--- config.mk ---
export PLATFORM = ihp-sg13g2
export DESIGN_NAME = palette_lut_flat
export DESIGN_NICKNAME = d
export VERILOG_FILES = /design/src/rtl/palette_lut_if.sv /design/src/rtl/palette_lut.sv /design/src/flat_wrapper.sv
export SDC_FILE = /design/constraint.sdc
export NUM_CORES = 2
export LEC_CHECK = 0
export BUFFER_PORTS_ARGS = -buffer_cell sg13g2_buf_2
export CAP_MARGIN = 20
export CORE_MARGIN = 22
export CORE_UTILIZATION = 64
export DETAILED_ROUTE_END_ITERATION = 10
export PLACE_DENSITY = 0.8
export SLEW_MARGIN = 10
export SYNTH_ARGS = -nofsm -noshare
export SYNTH_HDL_FRONTEND = slang
export SYNTH_SLANG_ARGS = --single-unit
--- constraint.sdc ---
create_clock -name clk_in -period 4.21 [get_ports clk_in]
set_clock_uncertainty 0.05 [all_clocks]
set_input_delay 0.6315 -clock clk_in [delete_from_list [all_inputs] [get_ports clk_in]]
set_output_delay 0.6315 -clock clk_in [all_outputs]
set_load 0.1 [all_outputs]
--- src/rtl/palette_lut_if.sv ---
`default_nettype none
// ============================================================================
//  Module      : palette_lut_if
//  Description : Pixel stream and host-side palette control bundle for
//                palette_lut.
//                master = index generator / host side (drives *_in)
//                slave  = palette_lut (drives *_out)
//  Signals     : idx_in, valid_in, bright_in        pixel request
//                color_out, valid_out, transp_out   scaled pixel result
//                wr_en_in, wr_addr_in, wr_data_in   shadow bank write
//                swap_in, frame_start_in            bank swap control
//                swap_pending_out, active_bank_out,
//                busy_out                           swap status
//  Revision    : 1.0 - initial release
// ============================================================================
interface palette_lut_if #(
    parameter int IDX_W   = 4,
    parameter int COLOR_W = 24
);
    logic [IDX_W-1:0]   idx_in;
    logic               valid_in;
    logic [7:0]         bright_in;
    logic [COLOR_W-1:0] color_out;
    logic               valid_out;
    logic               transp_out;
    logic               wr_en_in;
    logic [IDX_W-1:0]   wr_addr_in;
    logic [COLOR_W-1:0] wr_data_in;
    logic               swap_in;
    logic               frame_start_in;
    logic               swap_pending_out;
    logic               active_bank_out;
    logic               busy_out;

    modport master (
        output idx_in, valid_in, bright_in,
        output wr_en_in, wr_addr_in, wr_data_in,
        output swap_in, frame_start_in,
        input  color_out, valid_out, transp_out,
        input  swap_pending_out, active_bank_out, busy_out
    );

    modport slave (
        input  idx_in, valid_in, bright_in,
        input  wr_en_in, wr_addr_in, wr_data_in,
        input  swap_in, frame_start_in,
        output color_out, valid_out, transp_out,
        output swap_pending_out, active_bank_out, busy_out
    );
endinterface
`default_nettype wire

--- src/rtl/palette_lut.sv ---
`default_nettype none
// ============================================================================
//  Module      : palette_lut
//  Description : Double-buffered programmable colour palette. Pixel indices
//                are looked up in the active bank and scaled by a per-pixel
//                brightness over a two-stage pipeline. Host writes go to the
//                shadow bank; a requested swap happens at the next frame
//                start and is followed by a copy-back of the new active bank
//                into the shadow so both stay coherent.
//  Ports       : clk_in  - system clock
//                rst_in  - synchronous active-high reset
//                bus     - palette_lut_if.slave (pixel, write, swap signals)
//  Revision    : 1.0 - initial release
// ============================================================================
module palette_lut #(
    parameter int IDX_W      = 4,
    parameter int COLOR_W    = 24,
    parameter int TRANSP_IDX = 0
) (
    input  wire logic         clk_in,
    input  wire logic         rst_in,
    palette_lut_if.slave      bus
);
    localparam int c_DEPTH = 2 ** IDX_W;
    localparam int c_CW    = COLOR_W / 3;
    localparam int c_PW    = c_CW + 9;

    typedef enum logic [0:0] {
        S_IDLE = 1'b0,
        S_COPY = 1'b1
    } state_t;

    // ------------------------------------------------------------------
    // Default palette, channels rescaled to c_CW bits. Placing the 8-bit
    // channel above c_CW zeros and taking the top c_CW bits truncates
    // when c_CW < 8 and zero-extends on the LSB side when c_CW > 8.
    // ------------------------------------------------------------------
    function automatic logic [COLOR_W-1:0] f_default(input int idx);
        logic [23:0]        rgb;
        logic [c_CW+7:0]    wide;
        logic [COLOR_W-1:0] res;
        res = '0;
        case (idx)
            0:       rgb = 24'h000000;
            1:       rgb = 24'h9d9d9d;
            2:       rgb = 24'hffffff;
            3:       rgb = 24'hbe2633;
            4:       rgb = 24'he06f8b;
            5:       rgb = 24'h493c2b;
            6:       rgb = 24'ha46422;
            7:       rgb = 24'heb8931;
            8:       rgb = 24'hf7e26b;
            9:       rgb = 24'h2f484e;
            10:      rgb = 24'h44891a;
            11:      rgb = 24'ha3ce27;
            12:      rgb = 24'h1b2632;
            13:      rgb = 24'h005784;
            14:      rgb = 24'h31a2f2;
            15:      rgb = 24'hb2dcef;
            default: rgb = 24'h000000;
        endcase
        for (int c = 0; c < 3; c++) begin
            wide = {rgb[23-8*c -: 8], {c_CW{1'b0}}};
            res[COLOR_W-1-c_CW*c -: c_CW] = wide[c_CW+7 -: c_CW];
        end
        return res;
    endfunction

    // ch * (bright + 1) >> 8 per channel; bright = 255 is identity.
    function automatic logic [COLOR_W-1:0] f_scale(input logic [COLOR_W-1:0] col,
                                                   input logic [7:0]         bright);
        logic [c_PW-1:0]    w_ch;
        logic [c_PW-1:0]    w_k;
        logic [c_PW-1:0]    w_prod;
        logic [COLOR_W-1:0] res;
        res = '0;
        w_k = c_PW'({1'b0, bright} + 9'd1);
        for (int c = 0; c < 3; c++) begin
            w_ch   = c_PW'(col[COLOR_W-1-c_CW*c -: c_CW]);
            w_prod = w_ch * w_k;
            res[COLOR_W-1-c_CW*c -: c_CW] = w_prod[c_CW+7:8];
        end
        return res;
    endfunction

    // ------------------------------------------------------------------
    // Storage
    // ------------------------------------------------------------------
    logic [COLOR_W-1:0] r_bank0 [0:c_DEPTH-1];
    logic [COLOR_W-1:0] r_bank1 [0:c_DEPTH-1];

    // ------------------------------------------------------------------
    // Swap FSM registers and next-state signals
    // ------------------------------------------------------------------
    state_t             r_state;
    state_t             w_state_nx;
    logic [IDX_W-1:0]   r_cnt;
    logic [IDX_W-1:0]   w_cnt_nx;
    logic               r_active;
    logic               w_active_nx;
    logic               r_pending;
    logic               w_pending_nx;

    always_ff @(posedge clk_in) begin
        if (rst_in) begin
            r_state   <= S_IDLE;
            r_cnt     <= '0;
            r_active  <= 1'b0;
            r_pending <= 1'b0;
        end else begin
            r_state   <= w_state_nx;
            r_cnt     <= w_cnt_nx;
            r_active  <= w_active_nx;
            r_pending <= w_pending_nx;
        end
    end

    always_comb begin
        w_state_nx   = r_state;
        w_cnt_nx     = r_cnt;
        w_active_nx  = r_active;
        w_pending_nx = r_pending;
        case (r_state)
            S_IDLE: begin
                // Uses the registered pending flag, so a swap_in arriving
                // together with frame_start only arms the next frame.
                if (bus.frame_start_in && r_pending) begin
                    w_active_nx  = ~r_active;
                    w_pending_nx = 1'b0;
                    w_cnt_nx     = '0;
                    w_state_nx   = S_COPY;
                end
            end
            S_COPY: begin
                w_cnt_nx = r_cnt + IDX_W'(1);
                if (r_cnt == IDX_W'(c_DEPTH - 1)) begin
                    w_state_nx = S_IDLE;
                end
            end
            default: w_state_nx = S_IDLE;
        endcase
        if (bus.swap_in) begin
            w_pending_nx = 1'b1;
        end
    end

    // ------------------------------------------------------------------
    // Bank update: host writes into the shadow while idle, copy-back of
    // active into shadow while copying. The shadow is chosen from the
    // current (pre-swap) r_active, so a write on the swap edge lands in
    // the bank that becomes active.
    // ------------------------------------------------------------------
    always_ff @(posedge clk_in) begin
        if (rst_in) begin
            for (int i = 0; i < c_DEPTH; i++) begin
                r_bank0[i] <= f_default(i);
                r_bank1[i] <= f_default(i);
            end
        end else if (r_state == S_COPY) begin
            if (r_active) begin
                r_bank0[r_cnt] <= r_bank1[r_cnt];
            end else begin
                r_bank1[r_cnt] <= r_bank0[r_cnt];
            end
        end else if (bus.wr_en_in) begin
            if (r_active) begin
                r_bank0[bus.wr_addr_in] <= bus.wr_data_in;
            end else begin
                r_bank1[bus.wr_addr_in] <= bus.wr_data_in;
            end
        end
    end

    // ------------------------------------------------------------------
    // Pixel pipeline
    // ------------------------------------------------------------------
    logic [COLOR_W-1:0] w_rd_color;
    logic [COLOR_W-1:0] r_s1_color;
    logic [7:0]         r_s1_bright;
    logic               r_s1_valid;
    logic               r_s1_transp;
    logic [COLOR_W-1:0] r_s2_color;
    logic               r_s2_valid;
    logic               r_s2_transp;

    assign w_rd_color = r_active ? r_bank1[bus.idx_in] : r_bank0[bus.idx_in];

    always_ff @(posedge clk_in) begin
        if (rst_in) begin
            r_s1_color  <= '0;
            r_s1_bright <= '0;
            r_s1_valid  <= 1'b0;
            r_s1_transp <= 1'b0;
            r_s2_color  <= '0;
            r_s2_valid  <= 1'b0;
            r_s2_transp <= 1'b0;
        end else begin
            r_s1_color  <= w_rd_color;
            r_s1_bright <= bus.bright_in;
            r_s1_valid  <= bus.valid_in;
            r_s1_transp <= (bus.idx_in == IDX_W'(TRANSP_IDX));
            r_s2_color  <= f_scale(r_s1_color, r_s1_bright);
            r_s2_valid  <= r_s1_valid;
            r_s2_transp <= r_s1_transp;
        end
    end

    assign bus.color_out        = r_s2_color;
    assign bus.valid_out        = r_s2_valid;
    assign bus.transp_out       = r_s2_transp;
    assign bus.swap_pending_out = r_pending;
    assign bus.active_bank_out  = r_active;
    assign bus.busy_out         = (r_state == S_COPY);

endmodule
`default_nettype wire

--- src/flat_wrapper.sv ---
// flat-port wrapper written by rule: the top's interface ports become plain ports
module palette_lut_flat 
#(
    parameter int IDX_W      = 4,
    parameter int COLOR_W    = 24,
    parameter int TRANSP_IDX = 0
)
  (clk_in, rst_in, bus_idx_in, bus_valid_in, bus_bright_in, bus_wr_en_in, bus_wr_addr_in, bus_wr_data_in, bus_swap_in, bus_frame_start_in, bus_color_out, bus_valid_out, bus_transp_out, bus_swap_pending_out, bus_active_bank_out, bus_busy_out);
  palette_lut_if #(.IDX_W(IDX_W), .COLOR_W(COLOR_W)) bus_i ();
  input  wire logic clk_in;
  input  wire logic rst_in;
  input wire logic [$bits(bus_i.idx_in)-1:0] bus_idx_in;
  input wire logic [$bits(bus_i.valid_in)-1:0] bus_valid_in;
  input wire logic [$bits(bus_i.bright_in)-1:0] bus_bright_in;
  input wire logic [$bits(bus_i.wr_en_in)-1:0] bus_wr_en_in;
  input wire logic [$bits(bus_i.wr_addr_in)-1:0] bus_wr_addr_in;
  input wire logic [$bits(bus_i.wr_data_in)-1:0] bus_wr_data_in;
  input wire logic [$bits(bus_i.swap_in)-1:0] bus_swap_in;
  input wire logic [$bits(bus_i.frame_start_in)-1:0] bus_frame_start_in;
  output wire logic [$bits(bus_i.color_out)-1:0] bus_color_out;
  output wire logic [$bits(bus_i.valid_out)-1:0] bus_valid_out;
  output wire logic [$bits(bus_i.transp_out)-1:0] bus_transp_out;
  output wire logic [$bits(bus_i.swap_pending_out)-1:0] bus_swap_pending_out;
  output wire logic [$bits(bus_i.active_bank_out)-1:0] bus_active_bank_out;
  output wire logic [$bits(bus_i.busy_out)-1:0] bus_busy_out;
  assign bus_i.idx_in = bus_idx_in;
  assign bus_i.valid_in = bus_valid_in;
  assign bus_i.bright_in = bus_bright_in;
  assign bus_i.wr_en_in = bus_wr_en_in;
  assign bus_i.wr_addr_in = bus_wr_addr_in;
  assign bus_i.wr_data_in = bus_wr_data_in;
  assign bus_i.swap_in = bus_swap_in;
  assign bus_i.frame_start_in = bus_frame_start_in;
  assign bus_color_out = bus_i.color_out;
  assign bus_valid_out = bus_i.valid_out;
  assign bus_transp_out = bus_i.transp_out;
  assign bus_swap_pending_out = bus_i.swap_pending_out;
  assign bus_active_bank_out = bus_i.active_bank_out;
  assign bus_busy_out = bus_i.busy_out;
  palette_lut #(.IDX_W(IDX_W), .COLOR_W(COLOR_W), .TRANSP_IDX(TRANSP_IDX)) u_core (.clk_in(clk_in), .rst_in(rst_in), .bus(bus_i));
endmodule
# Word-level counts from Yosys, hierarchy flattened
# Memory sizes are Yosys's and may differ from the RTL's. A register that Yosys moved wholly into a read port is not among the register bits.
# Cells that the tools add are included.
word_totals:
  n_memories: 2
  ff_bits: 67
  ram_bits: 768
  elab_cells: 75
mem_list:
  columns: ["memory", "words", "width", "rd", "rd_ports_with_merged_regs", "write_ports", "line", "rtl"]
  rows:
  - ["u_core.r_bank0", 16, 24, 2, 1, 16, "palette_lut.sv:89", "logic [COLOR_W-1:0] r_bank0 [0:c_DEPTH-1];"]
  - ["u_core.r_bank1", 16, 24, 2, 1, 16, "palette_lut.sv:90", "logic [COLOR_W-1:0] r_bank1 [0:c_DEPTH-1];"]
op_classes:
  mux: 43
  bitwise_logic: 2
  reduce_logical: 9
  eq_ne: 3
  addsub: 2
  mul: 3
ops:
  columns: ["op", "count"]
  rows:
  - ["two-way mux 24 bit", 5]
  - ["OR reduction 24 bit", 4]
  - ["multiplier 8 x 17 -> 16 bit", 3]
  - ["two-way mux 4 bit", 9]
  - ["two-way mux 1 bit", 27]
  - ["adder 8 x 1 -> 9 bit (second input constant)", 1]
  - ["one-hot mux 4 bit (2 select lines)", 1]
  - ["adder 4 x 1 -> 4 bit (second input constant)", 1]
  - ["== test 4 bit (second input constant)", 1]
  - ["logical NOT 4 bit", 1]
  - ["AND reduction 2 bit", 2]
  - ["!= test 2 x 1 -> 1 bit (second input constant)", 1]
  - ["!= test 2 bit (second input constant)", 1]
  - ["NOT 1 bit", 2]
  - ["one-hot mux 1 bit (2 select lines)", 1]
  - ["nonzero test 2 bit", 1]
  - ["logical AND 1 bit", 1]

# Logic depth before layout (Yosys ltp)
logic_depth:
  ltp_word: 7
  ltp_mapped: 27
  depth_no_buf: 20

# Worst setup path after synthesis
# No wires, ideal clock.
synth_timing:
  path_kind: "flip-flop to flip-flop"
  startpoint: "register u_core.r_s1_bright[0]"
  endpoint: "register u_core.r_s2_color[5], in the netlist u_core.bus.color_out[5]"
  arrival_ns: 2.954
  path_stages_with_launch: 27
  synth_period_minus_slack_ns: 3.127
  n_path_buf: 6
  slack_ns: 1.083
  required_ns: 4.036
  cell_sequence: "dfrbpq_1 > buf_16 > and4_1 > buf_8 > xnor2_1 > buf_8 > nand2_2 > o21ai_1 > xor2_1 > xor2_1 > xnor2_1 > a21oi_2 > a221oi_1 > buf_2 > nand2_2 > a21oi_2 > o21ai_1 > buf_4 > a221oi_1 > a21o_2 > buf_8 > nand2b_2 > a21oi_2 > a21o_1 > a221oi_1 > xnor2_1 > nor2_1"
synth_between:
  elab_chain_len: 2
synth_lines:
  columns: ["element", "line", "rtl"]
  rows:
  - ["start: declaration", "palette_lut.sv:179", "logic [7:0] r_s1_bright;"]
  - ["start signal: assignment", "palette_lut.sv:199", "r_s1_bright <= bus.bright_in;"]
  - ["adder 8 x 1 -> 9 bit", "palette_lut.sv:77", "w_k = c_PW'({1'b0, bright} + 9'd1);"]
  - ["multiplier 8 x 17 -> 16 bit", "palette_lut.sv:80", "w_prod = w_ch * w_k;"]
  - ["end signal: assignment", "palette_lut.sv:202", "r_s2_color <= f_scale(r_s1_color, r_s1_bright);"]
  - ["end: declaration", "palette_lut.sv:182", "logic [COLOR_W-1:0] r_s2_color;"]
# Every way passes these cells.
# A chain may end at the register's enable or synchronous reset.

# Worst setup path after layout
layout_timing:
  startpoint: "register u_core.r_s1_bright[1]"
  endpoint: "register u_core.r_s2_color[22], in the netlist u_core.bus.color_out[22]"
# Same word-level chain as after synthesis.

==> out/results.tsv <==
stage	metric	value	unit
status	violations	fanout limit	
synthesis	ys_seq_area_frac	0.3992	
synthesis	ys_top_cells_by_count	839 x dfrbpq_1, 709 x nor2_1, 699 x o21ai_1	
placed_design	dp_hpwl	188000	um
synthesis	synth_area_leader_cell	dfrbpq_1	
clock_network	clk_latency	370	ps
die	dieArea	198100	um2
final_layout	finalNonFillerCells	7297	
critical_path	required	4400	ps
final_layout	area.growth.synth_to_final	12.32	%
synthesis	netlist.area_leader.share	0.3992	
critical_path	slowest_delay	320	ps
grt	overflow	0	
final_layout	drive_above_1_share	0.03756	
clock_network	cts.sinks	839	
drt	num_vias	50248	
grt	grt_pass1_vias	47472	
synthesis	synth_flop_cell	dfrbpq_1	
synthesis	synth_most_common_cell	dfrbpq_1	
die	die_width	445.1	um
min_path	min_path_type	register to register	
critical_path	cp-end-kind	register	
critical_path	path_class	register to register	
clock_network	cts-hold-fix-buffers	0	
clock_network	cts_htree_levels	4	
pwr	power-per-cell-area	167.8	nW/um2
final_layout	nNetsFinal	7335	
synthesis	synth_area_leaders	dfrbpq_1 40%, mux4_1 15%, o21ai_1 6.2%, mux2_1 5.8%, nor2_1 5.0%	
min_path	min_from	u_core.r_s1_valid	
pwr	peakVddDrop	6987	uV
drt	drt_iter0_markers	4269	
timing	period_needed	3929	ps
critical_path	cp-start-kind	register	
drt	ant_nets	0	
synthesis	yosysUniqueCellTypes	42	
grt	grt_start_max_net_pins	17	
timing	worst_slew_pin_slew	805.3	ps
critical_path	crit_path_start	u_core.r_s1_bright[1]	
die	core-area	159100	um2
synthesis	synth_seq_cells	839	
drt	wirelength	245700	um
clock_network	cts_buffers	122	
critical_path	cp_common_cell	xnor2_1	
timing	drv_fanout	1	
die	ios	75	
timing	hold_viol_final	0	
grt	antenna_found_initial	2	
die	n_tap_cell	0	
critical_path	reg2reg_from	u_core.r_s1_bright[1]	
drt	metal2_length	117800	um
critical_path	cp.arrival	4110	ps
job	maxCapViolations	0	
timing	setup_viol	0	
synthesis	synthesis.area	103000	um2
timing	drv_slew	0	
status	status	finished, violations left	
clock_network	cts_resized	0	
placed_design	numPlacedInstances	7153	
placed_design	port_buffers	74	
timing	max_slew_margin	0.6788	
die	num_rows	105	
drt	metal3_length	105700	um
placed_design	gp_congestion	0.5550	
die	fp.dieH	445.1	um
pwr	leakage	3435	nW
drt	wl_metal4	20900	um
clock_network	cts_tree	built	
timing	max_freq	254.5	MHz
drt	wl_per_cell	33.67	um
critical_path	cp_slowest_cell	and4_1	
drt	drt_pre_antenna_iters	6	
critical_path	worstPathCellList	buf_1 > and4_1 > buf_1 > nand3_1 > nand2_2 > nand2_1 > xor2_1 > xnor2_1 > xor2_1 > xnor2_1 > xnor2_1 > a22oi_1 > a221oi_1 > o21ai_1 > buf_8 > a21oi_2 > or4_1 > a21oi_2 > o21ai_1 > a21oi_2 > a21oi_1 > xnor2_1 > nor2_1	
synthesis	syn_avg_cell_area	16.66	um2
timing	tns	0	ps
synthesis	yosysWarningCount	1	
critical_path	regToRegSetupSlack	280	ps
grt	grt.total_usage	0.1563	
drt	drc	0	
drt	viasPerCell	6.886	
clock_network	clockBufferDepth	3	
grt	grt_pass1_wl	362700	um
synthesis	netlist_instances	6180	
timing	rsz0062_at_grt	no	
critical_path	crit_path_max_fanout	8	
clock_network	clockRootBuffer	buf_16	
clock_network	clkTransAtPathRegs	30	ps
die	initial_core_util	0.6472	
timing	fin_crit_sh	0.9332	
kinds of logic (layout without fill, tap and decap cells):
| logic type | after synthesis | count (layout) | synth area share |
|---|---|---|---|
| compound gates | 1333 | 1333 | 0.1260 |
| xor+xnor | 197 | 197 | 0.02777 |
| other cells | 1 | 841 | 0.00007049 |
| simple gates | 2251 | 2251 | 0.1797 |
| mux | 722 | 722 | 0.2034 |
| buf+inv | 837 | 1114 | 0.06374 |
| flops | 839 | 839 | 0.3992 |
power breakdown:
| part | total [mW] | switching, mW | internal (mW) |
|---|---|---|---|
| clock | 6.87 | 2.43 | 4.44 |
| combinational | 2.05 | 1.27 | 0.775 |
| sequential | 10.5 | 0.0655 | 10.4 |
| total | 19.4 | 3.77 | 15.6 |
metrics by stage:
stage / instance area (um2) / util / hold WS, ps / total power [mW] / setup WS, ps
2_1_floorplan: 109000 / - / 196.4 / 12.07 / 1083
3_3_place_gp: 109700 / 0.6894 / 198.1 / 12.50 / 252.9
3_5_place_dp: 109700 / 0.6894 / 200.3 / 12.53 / 72.46
4_1_cts: 115500 / 0.7262 / 207.6 / 19.31 / 69.61
5_1_grt: 115600 / 0.7269 / 212.9 / 19.78 / 31.26
6_report: 115600 / 0.7270 / 206.4 / 19.41 / 281.1
cells in the final DEF (no fill, tap or decap), types with 2 or more instances in the layout:
cell type	n
nor2_2	3
and2_1	55
dfrbpq_1	839
a21o_2	2
a21oi_2	10
mux2_1	329
or2_1	37
and4_1	4
inv_2	4
inv_1	70
nand3b_1	66
or4_1	2
nand2_1	609
and3_1	13
nand2_2	5
mux4_1	393
antennanp	2
xor2_1	54
nor4_1	16
tiehi	839
a21oi_1	401
nand3_1	87
a221oi_1	87
buf_8	3
o21ai_1	699
buf_16	129
nor2b_1	212
xnor2_1	143
nand4_1	42
or3_1	5
buf_4	5
buf_2	108
buf_1	794
a21o_1	57
nand2b_1	295
nor2_1	709
a22oi_1	77
nor3_1	87
layer usage:
metal | share of wire | global-route usage
Metal5 | 0.0053 | 0.001166
Metal4 | 0.085 | 0.01445
Metal3 | 0.43 | 0.2412
Metal2 | 0.48 | 0.3836
critical path, delay by kind of cell, from the launching register on:
kind	cells	cell delay, ps
buffers and inverters	3	490
AO/OA/AOI/OAI	8	940
flip-flops	1	180
AND/OR/NAND/NOR	6	1150
XOR/XNOR	6	1010
flip-flops by register name, summed over array words and instances, names as in the netlist, named ones only:
register	count
u_core.bus.transp_out	1
u_core.bus.busy_out	1
u_core.r_s1_transp	1
u_core.bus.valid_out	1
u_core.r_bank1	384
u_core.bus.active_bank_out	1
u_core.bus.color_out	24
u_core.r_s1_color	24
u_core.r_s1_bright	8
u_core.r_cnt	4
u_core.r_bank0	384
u_core.r_s1_valid	1
u_core.bus.swap_pending_out	1
final cells by class:
type | instances | area (um2)
antenna | 2 | 10.89
clock buffer | 129 | 5851
clock inverter | 1 | 5.443
fill | 6892 | 43430
inverter | 74 | 415.5
multi-input combinational | 4503 | 55290
sequential | 839 | 41100
tie | 839 | 6089
timing repair buffer | 910 | 6886
final timing paths:
kind,cells past startpoint,to
worst max-delay path,23,u_core.bus.color_out[22]
worst min-delay path,1,u_core.bus.valid_out
worst max register to register,23,u_core.bus.color_out[22]
worst min register to register,1,u_core.bus.valid_out
repair_timing:
action | in CTS | in global routing
endpoints found under the hold margin | 0 | 0
setup buffers | 0 | 12
endpoints found under the setup margin | 0 | 6
Note: power is estimated with default switching activity, not from simulation.
